$ cat src/rtl/activation_arbiter_pkg.sv
// Shared layer package: arbiter FSM encoding, operand width constants and the pointer wrap helper.
package activation_arbiter_pkg;

  localparam int INTEGER_WIDTH  = 10;
  localparam int FRACTION_WIDTH = 10;
  localparam int ACT_W          = INTEGER_WIDTH + FRACTION_WIDTH;

  typedef enum logic [2:0] {
    IDLE    = 3'd0,
    ISSUE   = 3'd1,
    WAIT    = 3'd2,
    RESPOND = 3'd3,
    RECOVER = 3'd4
  } state_t;

  function automatic int wrap_inc(input int idx, input int n);
    return (idx + 1 >= n) ? 0 : idx + 1;
  endfunction

endpackage

$ cat src/rtl/activation_arbiter_if.sv
// Requester-side bus of the activation arbiter (master = layer datapaths, slave = arbiter).
interface activation_arbiter_if #(
  parameter int NUM_REQ = 4,
  parameter int W       = activation_arbiter_pkg::ACT_W
) ();
  // Handshake: a requester holds req[i] high (with stable req_data) until it sees its
  // one-cycle rsp_valid[i]; gnt[i] marks ownership of the core, rsp_err is qualified by rsp_valid.
  logic [NUM_REQ-1:0]   req;
  logic [NUM_REQ*W-1:0] req_data;
  logic [NUM_REQ-1:0]   gnt;
  logic [NUM_REQ-1:0]   rsp_valid;
  logic [W-1:0]         rsp_data;
  logic                 rsp_err;
  logic                 busy;

  modport master (
    output req, req_data,
    input  gnt, rsp_valid, rsp_data, rsp_err, busy
  );

  modport slave (
    input  req, req_data,
    output gnt, rsp_valid, rsp_data, rsp_err, busy
  );
endinterface

$ cat src/rtl/activation_arbiter_rr_pick.sv
// Combinational round-robin selector: first set req bit at or above ptr, wrapping to bit 0.
module activation_arbiter_rr_pick #(
  parameter int NUM_REQ = 4,
  parameter int IDX_W   = 2
) (
  input  logic [NUM_REQ-1:0] req,
  input  logic [IDX_W-1:0]   ptr,
  output logic [NUM_REQ-1:0] winner,
  output logic [IDX_W-1:0]   win_idx,
  output logic               any
);

  // Two passes avoid a modulo: bits at/above ptr have priority, then the wrapped low bits.
  always_comb begin
    winner  = '0;
    win_idx = '0;
    any     = 1'b0;
    for (int i = 0; i < NUM_REQ; i++) begin
      if (!any && req[i] && (IDX_W'(i) >= ptr)) begin
        any       = 1'b1;
        winner[i] = 1'b1;
        win_idx   = IDX_W'(i);
      end
    end
    for (int i = 0; i < NUM_REQ; i++) begin
      if (!any && req[i]) begin
        any       = 1'b1;
        winner[i] = 1'b1;
        win_idx   = IDX_W'(i);
      end
    end
  end

endmodule

$ cat src/rtl/activation_arbiter.sv
// Round-robin arbiter sharing one external sigmoid core among NUM_REQ layer datapaths.
// Optional WAIT watchdog enabled by defining ACT_ARB_TIMEOUT_EN.
module activation_arbiter
  import activation_arbiter_pkg::*;
#(
  parameter int NUM_REQ        = 4,
  parameter int integer_width  = INTEGER_WIDTH,
  parameter int fraction_width = FRACTION_WIDTH,
  parameter int TIMEOUT_CYCLES = 64,
  localparam int W             = integer_width + fraction_width,
  localparam int IDX_W         = (NUM_REQ > 1) ? $clog2(NUM_REQ) : 1,
  localparam int CNT_W         = $clog2(TIMEOUT_CYCLES + 1)
) (
  input  logic                 clk,
  input  logic                 reset,
  activation_arbiter_if.slave  bus,
  output logic                 sig_reset,
  output logic                 sig_enable,
  output logic [W-1:0]         sig_input,
  input  logic                 sig_done,
  input  logic [W-1:0]         sig_output,
  output state_t               fsm_state,
  output logic [CNT_W-1:0]     wait_count
);

  state_t               state, state_next;
  logic [IDX_W-1:0]     rr_ptr, win_idx, pick_idx;
  logic [NUM_REQ-1:0]   pick_onehot, gnt_q;
  logic                 pick_any;
  logic [W-1:0]         pick_data, sig_input_q, rsp_data_q;
  logic [CNT_W-1:0]     wait_cnt;
  logic                 timeout_hit;

  activation_arbiter_rr_pick #(.NUM_REQ(NUM_REQ), .IDX_W(IDX_W)) rr_pick (
    .req     (bus.req),
    .ptr     (rr_ptr),
    .winner  (pick_onehot),
    .win_idx (pick_idx),
    .any     (pick_any)
  );

  always_comb begin
    pick_data = '0;
    for (int i = 0; i < NUM_REQ; i++) begin
      if (pick_onehot[i]) pick_data = bus.req_data[i*W +: W];
    end
  end

  // Counts consecutive WAIT cycles without sig_done; saturates so an unbounded wait stays sane.
  always_ff @(posedge clk or posedge reset) begin
    if (reset) begin
      wait_cnt <= '0;
    end else if (state == WAIT && !sig_done) begin
      if (wait_cnt != '1) wait_cnt <= wait_cnt + 1'b1;
    end else begin
      wait_cnt <= '0;
    end
  end

`ifdef ACT_ARB_TIMEOUT_EN
  logic rsp_err_q;
  assign timeout_hit = (state == WAIT) && !sig_done &&
                       (wait_cnt == CNT_W'(TIMEOUT_CYCLES - 1));
  always_ff @(posedge clk or posedge reset) begin
    if (reset) begin
      rsp_err_q <= 1'b0;
    end else if (state == WAIT) begin
      if (sig_done)         rsp_err_q <= 1'b0;
      else if (timeout_hit) rsp_err_q <= 1'b1;
    end
  end
  assign bus.rsp_err = rsp_err_q;
`else
  assign timeout_hit = 1'b0;
  assign bus.rsp_err = 1'b0;
`endif

  always_ff @(posedge clk or posedge reset) begin
    if (reset) state <= IDLE;
    else       state <= state_next;
  end

  always_comb begin
    state_next = state;
    unique case (state)
      IDLE:    if (pick_any) state_next = ISSUE;
      ISSUE:   state_next = WAIT;
      WAIT:    if (sig_done || timeout_hit) state_next = RESPOND;
      RESPOND: state_next = RECOVER;
      RECOVER: state_next = IDLE;
      default: state_next = IDLE;
    endcase
  end

  always_ff @(posedge clk or posedge reset) begin
    if (reset) begin
      rr_ptr      <= '0;
      win_idx     <= '0;
      gnt_q       <= '0;
      sig_input_q <= '0;
      rsp_data_q  <= '0;
    end else begin
      unique case (state)
        IDLE: begin
          if (pick_any) begin
            gnt_q       <= pick_onehot;
            win_idx     <= pick_idx;
            sig_input_q <= pick_data;
          end
        end
        WAIT: begin
          if (sig_done)         rsp_data_q <= sig_output;
          else if (timeout_hit) rsp_data_q <= '0;
        end
        RESPOND: gnt_q  <= '0;
        RECOVER: rr_ptr <= IDX_W'(wrap_inc(int'(win_idx), NUM_REQ));
        default: ;
      endcase
    end
  end

  // The core is held in reset whenever it is not owned by a transaction.
  assign sig_reset     = (state == IDLE) || (state == RECOVER);
  assign sig_enable    = (state == ISSUE) || (state == WAIT);
  assign sig_input     = sig_input_q;
  assign bus.gnt       = gnt_q;
  assign bus.rsp_valid = (state == RESPOND) ? gnt_q : '0;
  assign bus.rsp_data  = rsp_data_q;
  assign bus.busy      = (state != IDLE);
  assign fsm_state     = state;
  assign wait_count    = wait_cnt;

endmodule
$ cat src/flat_wrapper.sv
// flat-port wrapper written by rule: the top's interface ports become plain ports
module activation_arbiter_flat import activation_arbiter_pkg::*;
#(
  parameter int NUM_REQ        = 4,
  parameter int integer_width  = INTEGER_WIDTH,
  parameter int fraction_width = FRACTION_WIDTH,
  parameter int TIMEOUT_CYCLES = 64,
  localparam int W             = integer_width + fraction_width,
  localparam int IDX_W         = (NUM_REQ > 1) ? $clog2(NUM_REQ) : 1,
  localparam int CNT_W         = $clog2(TIMEOUT_CYCLES + 1)
)
  (clk, reset, sig_reset, sig_enable, sig_input, sig_done, sig_output, fsm_state, wait_count, bus_req, bus_req_data, bus_gnt, bus_rsp_valid, bus_rsp_data, bus_rsp_err, bus_busy);
  activation_arbiter_if #(.NUM_REQ(NUM_REQ)) bus_i ();
  input  logic clk;
  input  logic reset;
  output logic sig_reset;
  output logic sig_enable;
  output logic [W-1:0] sig_input;
  input  logic sig_done;
  input  logic [W-1:0] sig_output;
  output state_t fsm_state;
  output logic [CNT_W-1:0] wait_count;
  input wire logic [$bits(bus_i.req)-1:0] bus_req;
  input wire logic [$bits(bus_i.req_data)-1:0] bus_req_data;
  output wire logic [$bits(bus_i.gnt)-1:0] bus_gnt;
  output wire logic [$bits(bus_i.rsp_valid)-1:0] bus_rsp_valid;
  output wire logic [$bits(bus_i.rsp_data)-1:0] bus_rsp_data;
  output wire logic [$bits(bus_i.rsp_err)-1:0] bus_rsp_err;
  output wire logic [$bits(bus_i.busy)-1:0] bus_busy;
  assign bus_i.req = bus_req;
  assign bus_i.req_data = bus_req_data;
  assign bus_gnt = bus_i.gnt;
  assign bus_rsp_valid = bus_i.rsp_valid;
  assign bus_rsp_data = bus_i.rsp_data;
  assign bus_rsp_err = bus_i.rsp_err;
  assign bus_busy = bus_i.busy;
  activation_arbiter #(.NUM_REQ(NUM_REQ), .integer_width(integer_width), .fraction_width(fraction_width), .TIMEOUT_CYCLES(TIMEOUT_CYCLES)) u_core (.clk(clk), .reset(reset), .bus(bus_i), .sig_reset(sig_reset), .sig_enable(sig_enable), .sig_input(sig_input), .sig_done(sig_done), .sig_output(sig_output), .fsm_state(fsm_state), .wait_count(wait_count));
endmodule
$ cat config.mk
export PLATFORM = asap7
export DESIGN_NAME = activation_arbiter_flat
export DESIGN_NICKNAME = d
export VERILOG_FILES = /design/src/rtl/activation_arbiter_pkg.sv /design/src/rtl/activation_arbiter_if.sv /design/src/rtl/activation_arbiter_rr_pick.sv /design/src/rtl/activation_arbiter.sv /design/src/flat_wrapper.sv
export SDC_FILE = /design/constraint.sdc
export NUM_CORES = 1
export LEC_CHECK = 0
export BUFFER_PORTS_ARGS = -buffer_cell BUFx2_ASAP7_75t_R
export CAP_MARGIN = 20
export CORE_UTILIZATION = 49
export CORNER = TC
export CTS_CLUSTER_SIZE = 12
export DETAILED_ROUTE_END_ITERATION = 6
export PLACE_DENSITY = 0.82
export SLEW_MARGIN = 0
export SYNTH_ARGS = -nofsm -noshare
export SYNTH_HDL_FRONTEND = slang
export SYNTH_SLANG_ARGS = --single-unit
$ cat constraint.sdc
# times in ps, capacitances in fF
create_clock -name clk -period 310 [get_ports clk]
set_input_delay 15.5 -clock clk [delete_from_list [all_inputs] [get_ports clk]]
set_output_delay 15.5 -clock clk [all_outputs]
set_load 2 [all_outputs]
==> flow_summary.toml, run 1 <==
[status]
status = "completed"

[power]
peakVddDrop_mv = 5.76
p_leak_nw = 51.4
p_per_area_nw_per_um2 = 18800

[clocking]
clk_latency_ps = 61
clk_pin_slew_ps = 33
cts_resized = 0
cts_made_buffers = 9
clockBufferDepth = 2
cts_root_buf = "BUFx2"
htreeDepth = 3
clock-sinks = 58
cts_tree = "built"

[setup_path]
regToRegStartpoint = "u_core.rr_ptr[1]"
end_kind = "register"
crit_arrival_ps = 342
crit_end = "u_core.sig_input[11]"
rr_worst_depth = 6
crit_required_ps = 353
crit_path_max_fanout = 22
critPathKind = "reg2reg"
timing.rr.end = "u_core.sig_input[11]"
setup.worst_path.start = "u_core.rr_ptr[1]"
start_kind = "register"
reg2reg_slack_ps = 11

[place]
pre_cts_slack_ps = 29.2
place_inst = 655
port_buffers = 167
hpwl_um = 899
gp_congestion = 0.556

[sta]
finalHoldViolations = 0
hold_ws_ps = 3.92
setup_tns_ps = 0
fin_crit_ps = 299
tightest_slew_ps = 247
rsz0062_at_grt = "no"
fin_crit_sh_pct = 96.4
relSlewSlack_pct = 22.7
fmax_ghz = 3.35
drv_slew = 0
finalWorstSetupSlack_ps = 11.3
worst_clock_skew_ps = 5.46
setup_viol = 0

[global_route]
grt_pass1_wl_um = 2000
grt_remaining_overflow = 0
grt_usage_pct = 10.6
grt_start_max_net_pins = 59
grt_pass1_vias = 4628

[finish]
syn_to_final_growth_pct = 50.5
final_nets = 803
drive_gt1_share_pct = 51.5
nFillCells = 450
final_cells = 773
n_antenna_cell = 0

[detailed_routing]
drc_errors = 0
drt_first_pass_iters = 4
via_per_inst = 5.90
routed_wl_um = 1230
avgRoutedWirePerCell_um = 1.60
ant_nets = 0
num_vias = 4559
drt_iter0_drc = 109

[synth]
yosysWarnings = 1
synth_ff_type = "DFFASRHQNx1"
synth_area_um2 = 48.7
synth_area_leaders = "DFFASRHQNx1, INVx1, OA222x2, AOI22x1, AOI21x1"
async_flop_share_pct = 100
synth-seq-cells = 58
yosys.area.top_type = "DFFASRHQNx1"
yosysMostFrequentCell = "INVx1"
syn_inst = 371
synth_top_area_share_pct = 45.1
ys_seq_area_share_pct = 45.1
synth_commonest_cells = "INVx1, DFFASRHQNx1, NAND2x1, AOI21x1, OA21x2"
avgSynthCellArea_um2 = 0.131
ys_types = 29

[floorplan]
die_w_um = 12.0
dieArea_um2 = 143
rows = 36
start_util_pct = 50.5
ioPinCount = 169
core_area_um2 = 96.6
dieHeight_um = 12.0

[job]
drv_cap = 0

[worst_hold_path]
min_path_type = "in2reg"
critical path, cell delays in order, from the launching register on:
cell         delay (ps)
DFFASRHQNx1          81
INVx2                21
AO21x1               26
AO221x2              64
OA222x2              51
AOI22x1              15
BUFx2                21
through the flow:
step / util [%] / total power [mW] / area [um2]
after detailed placement: 66.6 / 1.14 / 64.4
after global routing: 75.9 / 1.43 / 73.3
after global placement: 66.6 / 1.13 / 64.4
after CTS: 75.8 / 1.38 / 73.2
after floorplan: - / 0.981 / 51.2
final: 75.9 / 1.38 / 73.3
how the worst min path moves through the flow:
stage | startpoint | end | slack [ps] | cells past startpoint
final | sig_output[4] | u_core.bus.rsp_data[4] | 4 | 4
after detailed placement | sig_output[5] | u_core.bus.rsp_data[5] | 43 | 2
after global routing | sig_output[1] | u_core.bus.rsp_data[1] | 0.1 | 4
after floorplan | bus_req_data[14] | u_core.sig_input[14] | 25 | 2
after global placement | sig_output[6] | u_core.bus.rsp_data[6] | 43 | 2
after CTS | sig_output[5] | u_core.bus.rsp_data[5] | 2 | 4
kinds of logic (layout without fill, tap and decap cells):
group / Yosys count / count (layout) / synth area share, %
other: 2 / 59 / 0.179
AOI/OAI and AO/OA: 106 / 106 / 28.1
buffers and inverters: 145 / 418 / 15.2
and+or+nand+nor: 58 / 58 / 10.8
xor gates and xnor gates: 2 / 2 / 0.658
DFF: 58 / 58 / 45.1
placed cells by master, fill, tap and decap left out, types with 8 or more instances in the layout:
master,netlist,layout
AOI21x1,24,24
AOI22x1,20,20
BUFx2,8,278
BUFx3,6,8
DFFASRHQNx1,58,58
INVx1,123,122
NAND2x1,27,27
OA21x2,24,24
OA222x2,20,20
OR3x1,8,8
TIEHIx1,1,58
layer usage:
layer	routed length (um)	GRT usage [%]
M2	362	18.7
M3	587	21.1
M4	118	3.39
M5	165	9.03
M6	0	0
M7	0	0
cell type report:
cell class	instances	area, um2	share of cell area, %
clock buffer	13	1.28	1.75
clock inverter	3	0.248	0.338
inverter	125	5.51	7.51
multi-input combinational	166	19.2	26.2
sequential	58	22.0	30.0
tap	72	2.10	2.86
tie	59	2.58	3.52
timing repair buffer	277	20.4	27.8
report_power, final:
part	switching, mW	internal (mW)	leakage [nW]
clock	0.0832	0.0715	1.75
combinational	0.391	0.393	39.3
sequential	0.0843	0.359	10.4
total	0.559	0.823	51.4
registers in the layout, indices dropped and copies added, names as in the netlist:
name	cells
u_core.wait_count	7
u_core.bus.gnt	4
u_core.fsm_state	3
u_core.bus.rsp_data	20
u_core.win_idx	2
u_core.rr_ptr	2
u_core.sig_input	20
repair_timing:
item                                    4_1_cts  5_1_grt
hold buffers                                100        1
setup buffers                                 0        1
endpoints found under the setup margin        0        3
endpoints found under the hold margin        40        1
Note: power is estimated with default switching activity, not from simulation.
==> run 2, diff against run 1 <==
==> constraint.sdc (replaced) <==
# times in ps, capacitances in fF
create_clock -name clk -period 310 [get_ports clk]
set_input_delay 93 -clock clk [delete_from_list [all_inputs] [get_ports clk]]
set_output_delay 93 -clock clk [all_outputs]
set_load 2 [all_outputs]
==> run 2 against run 1 <==
  * The flow now finishes with violations (setup timing)
  * Via count fell by 9.7%
  * Core utilization down 6.2 points
  * Critical path type is now reg2out
  * Highest routed layer unchanged
  * Count of clock-buffer cells in the layout fell by 2
  * Critical endpoint is now sig_enable
  * Register-to-register slack better by 18 ps
  * Non-clock buffer count fell by 89
  * Design area decreased by 8.1%
  * Combinational power fell by 4.5%
==> flow_summary.toml, run 2 (synthesis gave the netlist of run 1 again) <==
[status]
status = "finished with violations"
violations = "setup timing"

[detailed_routing]
drt_iter0_drc = 103
routed_wl_um = 1150
drt_first_pass_iters = 3
drc_errors = 0
via_per_inst = 6.03
ant_nets = 0
avgRoutedWirePerCell_um = 1.69
num_vias = 4119

[setup_path]
crit_path_max_fanout = 4
critPathKind = "reg2out"
crit_end = "sig_enable"
crit_required_ps = 217
regToRegStartpoint = "u_core.rr_ptr[1]"
path_delay_family = "flip-flops"
timing.rr.end = "u_core.sig_input[0]"
crit_cells = 4
worstPathCellList = "BUFx3 -> XOR2x2 -> AND2x2 -> BUFx6f"
crit_slowest_cell = "DFFASRHQNx1"
reg2reg_slack_ps = 30
crit_arrival_ps = 227
end_kind = "output port"
start_kind = "register"
rr_worst_depth = 5
setup.worst_path.start = "u_core.fsm_state[1]"
critPathBufInv = 2
slowest_delay_ps = 67

[clocking]
htreeDepth = 3
cts_made_buffers = 9
hold_buffers = 0
cts_tree = "built"
clk_latency_ps = 60
cts_root_buf = "BUFx2"
clock-sinks = 58
clk_pin_slew_ps = 33
clockBufferDepth = 2

[floorplan]
core_area_um2 = 96.6
dieArea_um2 = 143
ioPinCount = 169
rows = 36
die_w_um = 12.0
dieHeight_um = 12.0
start_util_pct = 50.5

[finish]
layout_common_cells = "BUFx2, INVx1, DFFASRHQNx1, TIEHIx1, NAND2x1"
mostFrequentLayoutCell = "BUFx2"
final_nets = 714
drive_gt1_share_pct = 44.7
n_antenna_cell = 0
final_util_pct = 69.8
syn_to_final_growth_pct = 38.2
final_cells = 683

[global_route]
grt_start_max_net_pins = 59
grt_usage_pct = 9.99
grt_pass1_wl_um = 1890
grt_remaining_overflow = 0
grt_pass1_vias = 4193

[sta]
relSlewSlack_pct = 66.8
finalWorstSetupSlack_ps = -10.2
fin_crit_sh_pct = 103
drv_slew = 0
tightest_slew_ps = 106
fmax_ghz = 3.12
worst_clock_skew_ps = 5.99
finalHoldViolations = 0
rsz0062_at_grt = "yes"
fin_crit_ps = 320
setup_viol = 6

[worst_hold_path]
min_path_type = "in2reg"
whs_path_depth = 2

[place]
pre_cts_slack_ps = 4.98
port_buffers = 167
place_inst = 664
gp_congestion = 0.567
hpwl_um = 949

[power]
p_leak_nw = 46.9
peakVddDrop_mv = 6.19
p_per_area_nw_per_um2 = 19600

[job]
drv_cap = 0
==> run 2: changes by cell type in the layout (fill, tap and decap cells not counted), sizes merged <==
cell  previous run  this run
INV            128       129
BUF            290       199
==> run 2: layer usage <==
layer	wire, um	track usage [%]
M7	0	0
M6	0	0
M5	141	7.48
M4	128	3.39
M3	553	20.0
M2	328	18.5
==> run 2: worst register-to-register path, stage by stage, from the launching register on <==
cell and delay, ps:
DFFASRHQNx1 83, INVx2 23, AO21x1 26, AO221x2 63
OA222x2 52, AOI22x1 15
==> run 2: worst min-delay path by stage <==
stage | startpoint | end
global route | sig_output[6] | u_core.bus.rsp_data[6]
floorplan | u_core.sig_input[10] | u_core.sig_input[10]
finish | sig_output[6] | u_core.bus.rsp_data[6]
CTS | sig_output[6] | u_core.bus.rsp_data[6]
detailed placement | u_core.sig_input[2] | u_core.sig_input[2]
global placement | u_core.sig_input[4] | u_core.sig_input[4]
==> run 2: timing repair <==
action / CTS / global route
pin swaps: 1 / 0
gates resized for setup: 4 / 0
endpoints found under the setup margin: 6 / 7
setup buffers: 3 / 1
==> run 2: report_power, final <==
part	leakage, nW	internal, mW	switching [mW]	total (mW)
combinational	35.2	0.367	0.382	0.749
clock	1.35	0.0512	0.0818	0.133
sequential	10.4	0.359	0.0801	0.439
total	46.9	0.777	0.543	1.32
==> run 2: layout make-up <==
| cell class | instances | area [um2] |
|---|---|---|
| fillers | 544 | 29.2 |
| repair buffers | 188 | 14.7 |
| flip-flops and latches | 58 | 22.0 |
| clock buffers | 11 | 0.933 |
| inverters | 125 | 5.51 |
| clock inverters | 4 | 0.321 |
| multi-input cells | 166 | 19.3 |
| well taps | 72 | 2.10 |
| tie cells | 59 | 2.58 |
==> run 2: metrics by stage <==
step	cell area, um2	TNS (ps)	total power [mW]	hold WS [ps]
after CTS	67.3	-54.3	1.32	45.3
final	67.4	-48.6	1.32	48.2
after detailed placement	65.7	0	1.18	57.4
after global placement	65.7	0	1.16	57.1
after global routing	67.4	-114	1.37	40.6
after floorplan	51.2	0	0.981	55.2
==> run 3, diff against run 2 <==
==> constraint.sdc (replaced) <==
# times in ps, capacitances in fF
create_clock -name clk -period 310 [get_ports clk]
set_input_delay 31 -clock clk [delete_from_list [all_inputs] [get_ports clk]]
set_output_delay 31 -clock clk [all_outputs]
set_load 2 [all_outputs]
==> run 3 against run 2 <==
  * Power down 0.28%
  * Fmax up 6.3%
  * Global-route usage up 0.23 points
  * Die area unchanged
  * Critical endpoint is now u_core.sig_input[16]
  * Worst setup slack better by 19 ps
  * Clock power up 17%
  * Sequential share of layout area down 1.6 points
  * Combinational power down 4.5%
  * Register-to-register slack worse by 21 ps
  * The run now ends clean
  * Cell count up 8.1%
==> flow_summary.toml, run 3 (synthesis gave the netlist of run 1 again) <==
[clocking]
clockBufferDepth = 2
htreeDepth = 3
clock-sinks = 58
cts_root_buf = "BUFx2"
cts_made_buffers = 9
clk_pin_slew_ps = 31
cts_tree = "built"
clk_latency_ps = 61

[detailed_routing]
num_vias = 4322
avgRoutedWirePerCell_um = 1.66
drt_iter0_drc = 119
ant_nets = 0
via_per_inst = 5.86
drt_first_pass_iters = 4
routed_wl_um = 1230
drc_errors = 0

[global_route]
grt_pass1_wl_um = 1920
grt_usage_pct = 10.2
grt_util_m3_pct = 20.9
grtUsagem2_pct = 17.9
grt_start_max_net_pins = 41
m4_usage_pct = 3.49
grt_pass1_vias = 4434
grt_remaining_overflow = 0
grt_busiest_layer = "M3"

[setup_path]
critPathKind = "reg2reg"
crit_arrival_ps = 345
crit_slowest_cell = "DFFASRHQNx1"
crit_path_max_fanout = 22
rr_worst_depth = 6
crit_required_ps = 354
end_kind = "register"
slowest_delay_ps = 84
path_delay_family = "compound AO/OA/AOI/OAI gates"
crit_cells = 6
start_kind = "register"
critPathBufInv = 2
worstPathCellList = "INVx1 -> OA21x2 -> AO221x2 -> OA222x2 -> AOI22x1 -> BUFx2"

[finish]
drive_gt1_share_pct = 49.1
layout_common_cells = "BUFx2, INVx1, DFFASRHQNx1, TIEHIx1, NAND2x1"
mostFrequentLayoutCell = "BUFx2"
syn_to_final_growth_pct = 45.6
final_nets = 768
n_antenna_cell = 0
final_util_pct = 73.5

[power]
p_per_area_nw_per_um2 = 18600
p_leak_nw = 49.3
peakVddDrop_mv = 5.51

[job]
drv_cap = 0

[status]
status = "completed"

[floorplan]
die_w_um = 12.0
core_area_um2 = 96.6
rows = 36
dieHeight_um = 12.0
ioPinCount = 169
dieArea_um2 = 143
start_util_pct = 50.5

[sta]
fmax_ghz = 3.32
relSlewSlack_pct = 57.2
setup_tns_ps = 0
fin_crit_sh_pct = 97.2
setup_viol = 0
tightest_slew_ps = 137
hold_ws_ps = 4.28
finalHoldViolations = 0
fin_crit_ps = 301
drv_slew = 0
rsz0062_at_grt = "no"
worst_clock_skew_ps = 5.67

[place]
hpwl_um = 934
port_buffers = 167
gp_congestion = 0.538

[worst_hold_path]
min_path_type = "in2reg"
whs_path_depth = 4
==> run 3: cell types whose count changed in the layout (fill, tap and decap cells not counted) <==
cell and delta:
BUFx10 +1, BUFx6f -7, BUFx2 +69, BUFx8 +1, AND3x1 +1, BUFx3 -8
AND3x2 -1, INVx4 -1
==> run 3: worst min-delay path: stages <==
cell and delay, ps:
BUFx2 15, INVx1 6, OA222x2 21, AOI22x1 9
==> run 3: worst paths after layout <==
kind | startpoint | end | slack, ps
setup / recovery | u_core.rr_ptr[0] | u_core.sig_input[16] | 9
hold / removal | bus_req_data[24] | u_core.sig_input[4] | 4
setup reg to reg | u_core.rr_ptr[0] | u_core.sig_input[16] | 9
hold reg to reg | u_core.sig_input[11] | u_core.sig_input[11] | 56
max in group asynchronous | reset | u_core.bus.rsp_data[13] | 204
min in group asynchronous | reset | u_core.bus.rsp_data[8] | 8
==> run 3: through the flow <==
step	std cells	power (mW)	setup WS [ps]	area (um2)
after detailed placement	654	1.14	31.1	64.4
after global routing	738	1.37	1.95	71.0
after global placement	654	1.13	33.6	64.4
after CTS	711	1.30	3.64	69.0
after floorplan	428	0.981	55.1	51.2
final	738	1.32	8.82	71.0
==> run 3: final cells by class <==
| type | count | area (um2) |
|---|---|---|
| multi-input combinational | 166 | 19.3 |
| inverter | 125 | 5.51 |
| tie | 59 | 2.58 |
| timing repair buffer | 242 | 18.0 |
| tap | 72 | 2.10 |
| fill | 493 | 25.6 |
| clock buffer | 13 | 1.31 |
| sequential | 58 | 22.0 |
| clock inverter | 3 | 0.233 |
==> run 3: metal layers <==
layer | routed length, um | share of wire (%)
M7 | 0 | 0
M2 | 353 | 29
M4 | 104 | 8.5
M3 | 618 | 50
M5 | 151 | 12
M6 | 0 | 0
==> run 3: report_power, final <==
part           switching, mW  total [mW]  leakage, nW  internal, mW
combinational          0.374       0.715         37.1         0.341
sequential            0.0867       0.445         10.4         0.359
clock                 0.0826       0.156         1.79        0.0737
total                  0.543        1.32         49.3         0.774
==> run 3: timing repair <==
action,4_1_cts,5_1_grt
endpoints found under the hold margin,69,25
endpoints found under the setup margin,0,4
setup buffers,0,0
resized for setup,0,1
hold buffers,41,27
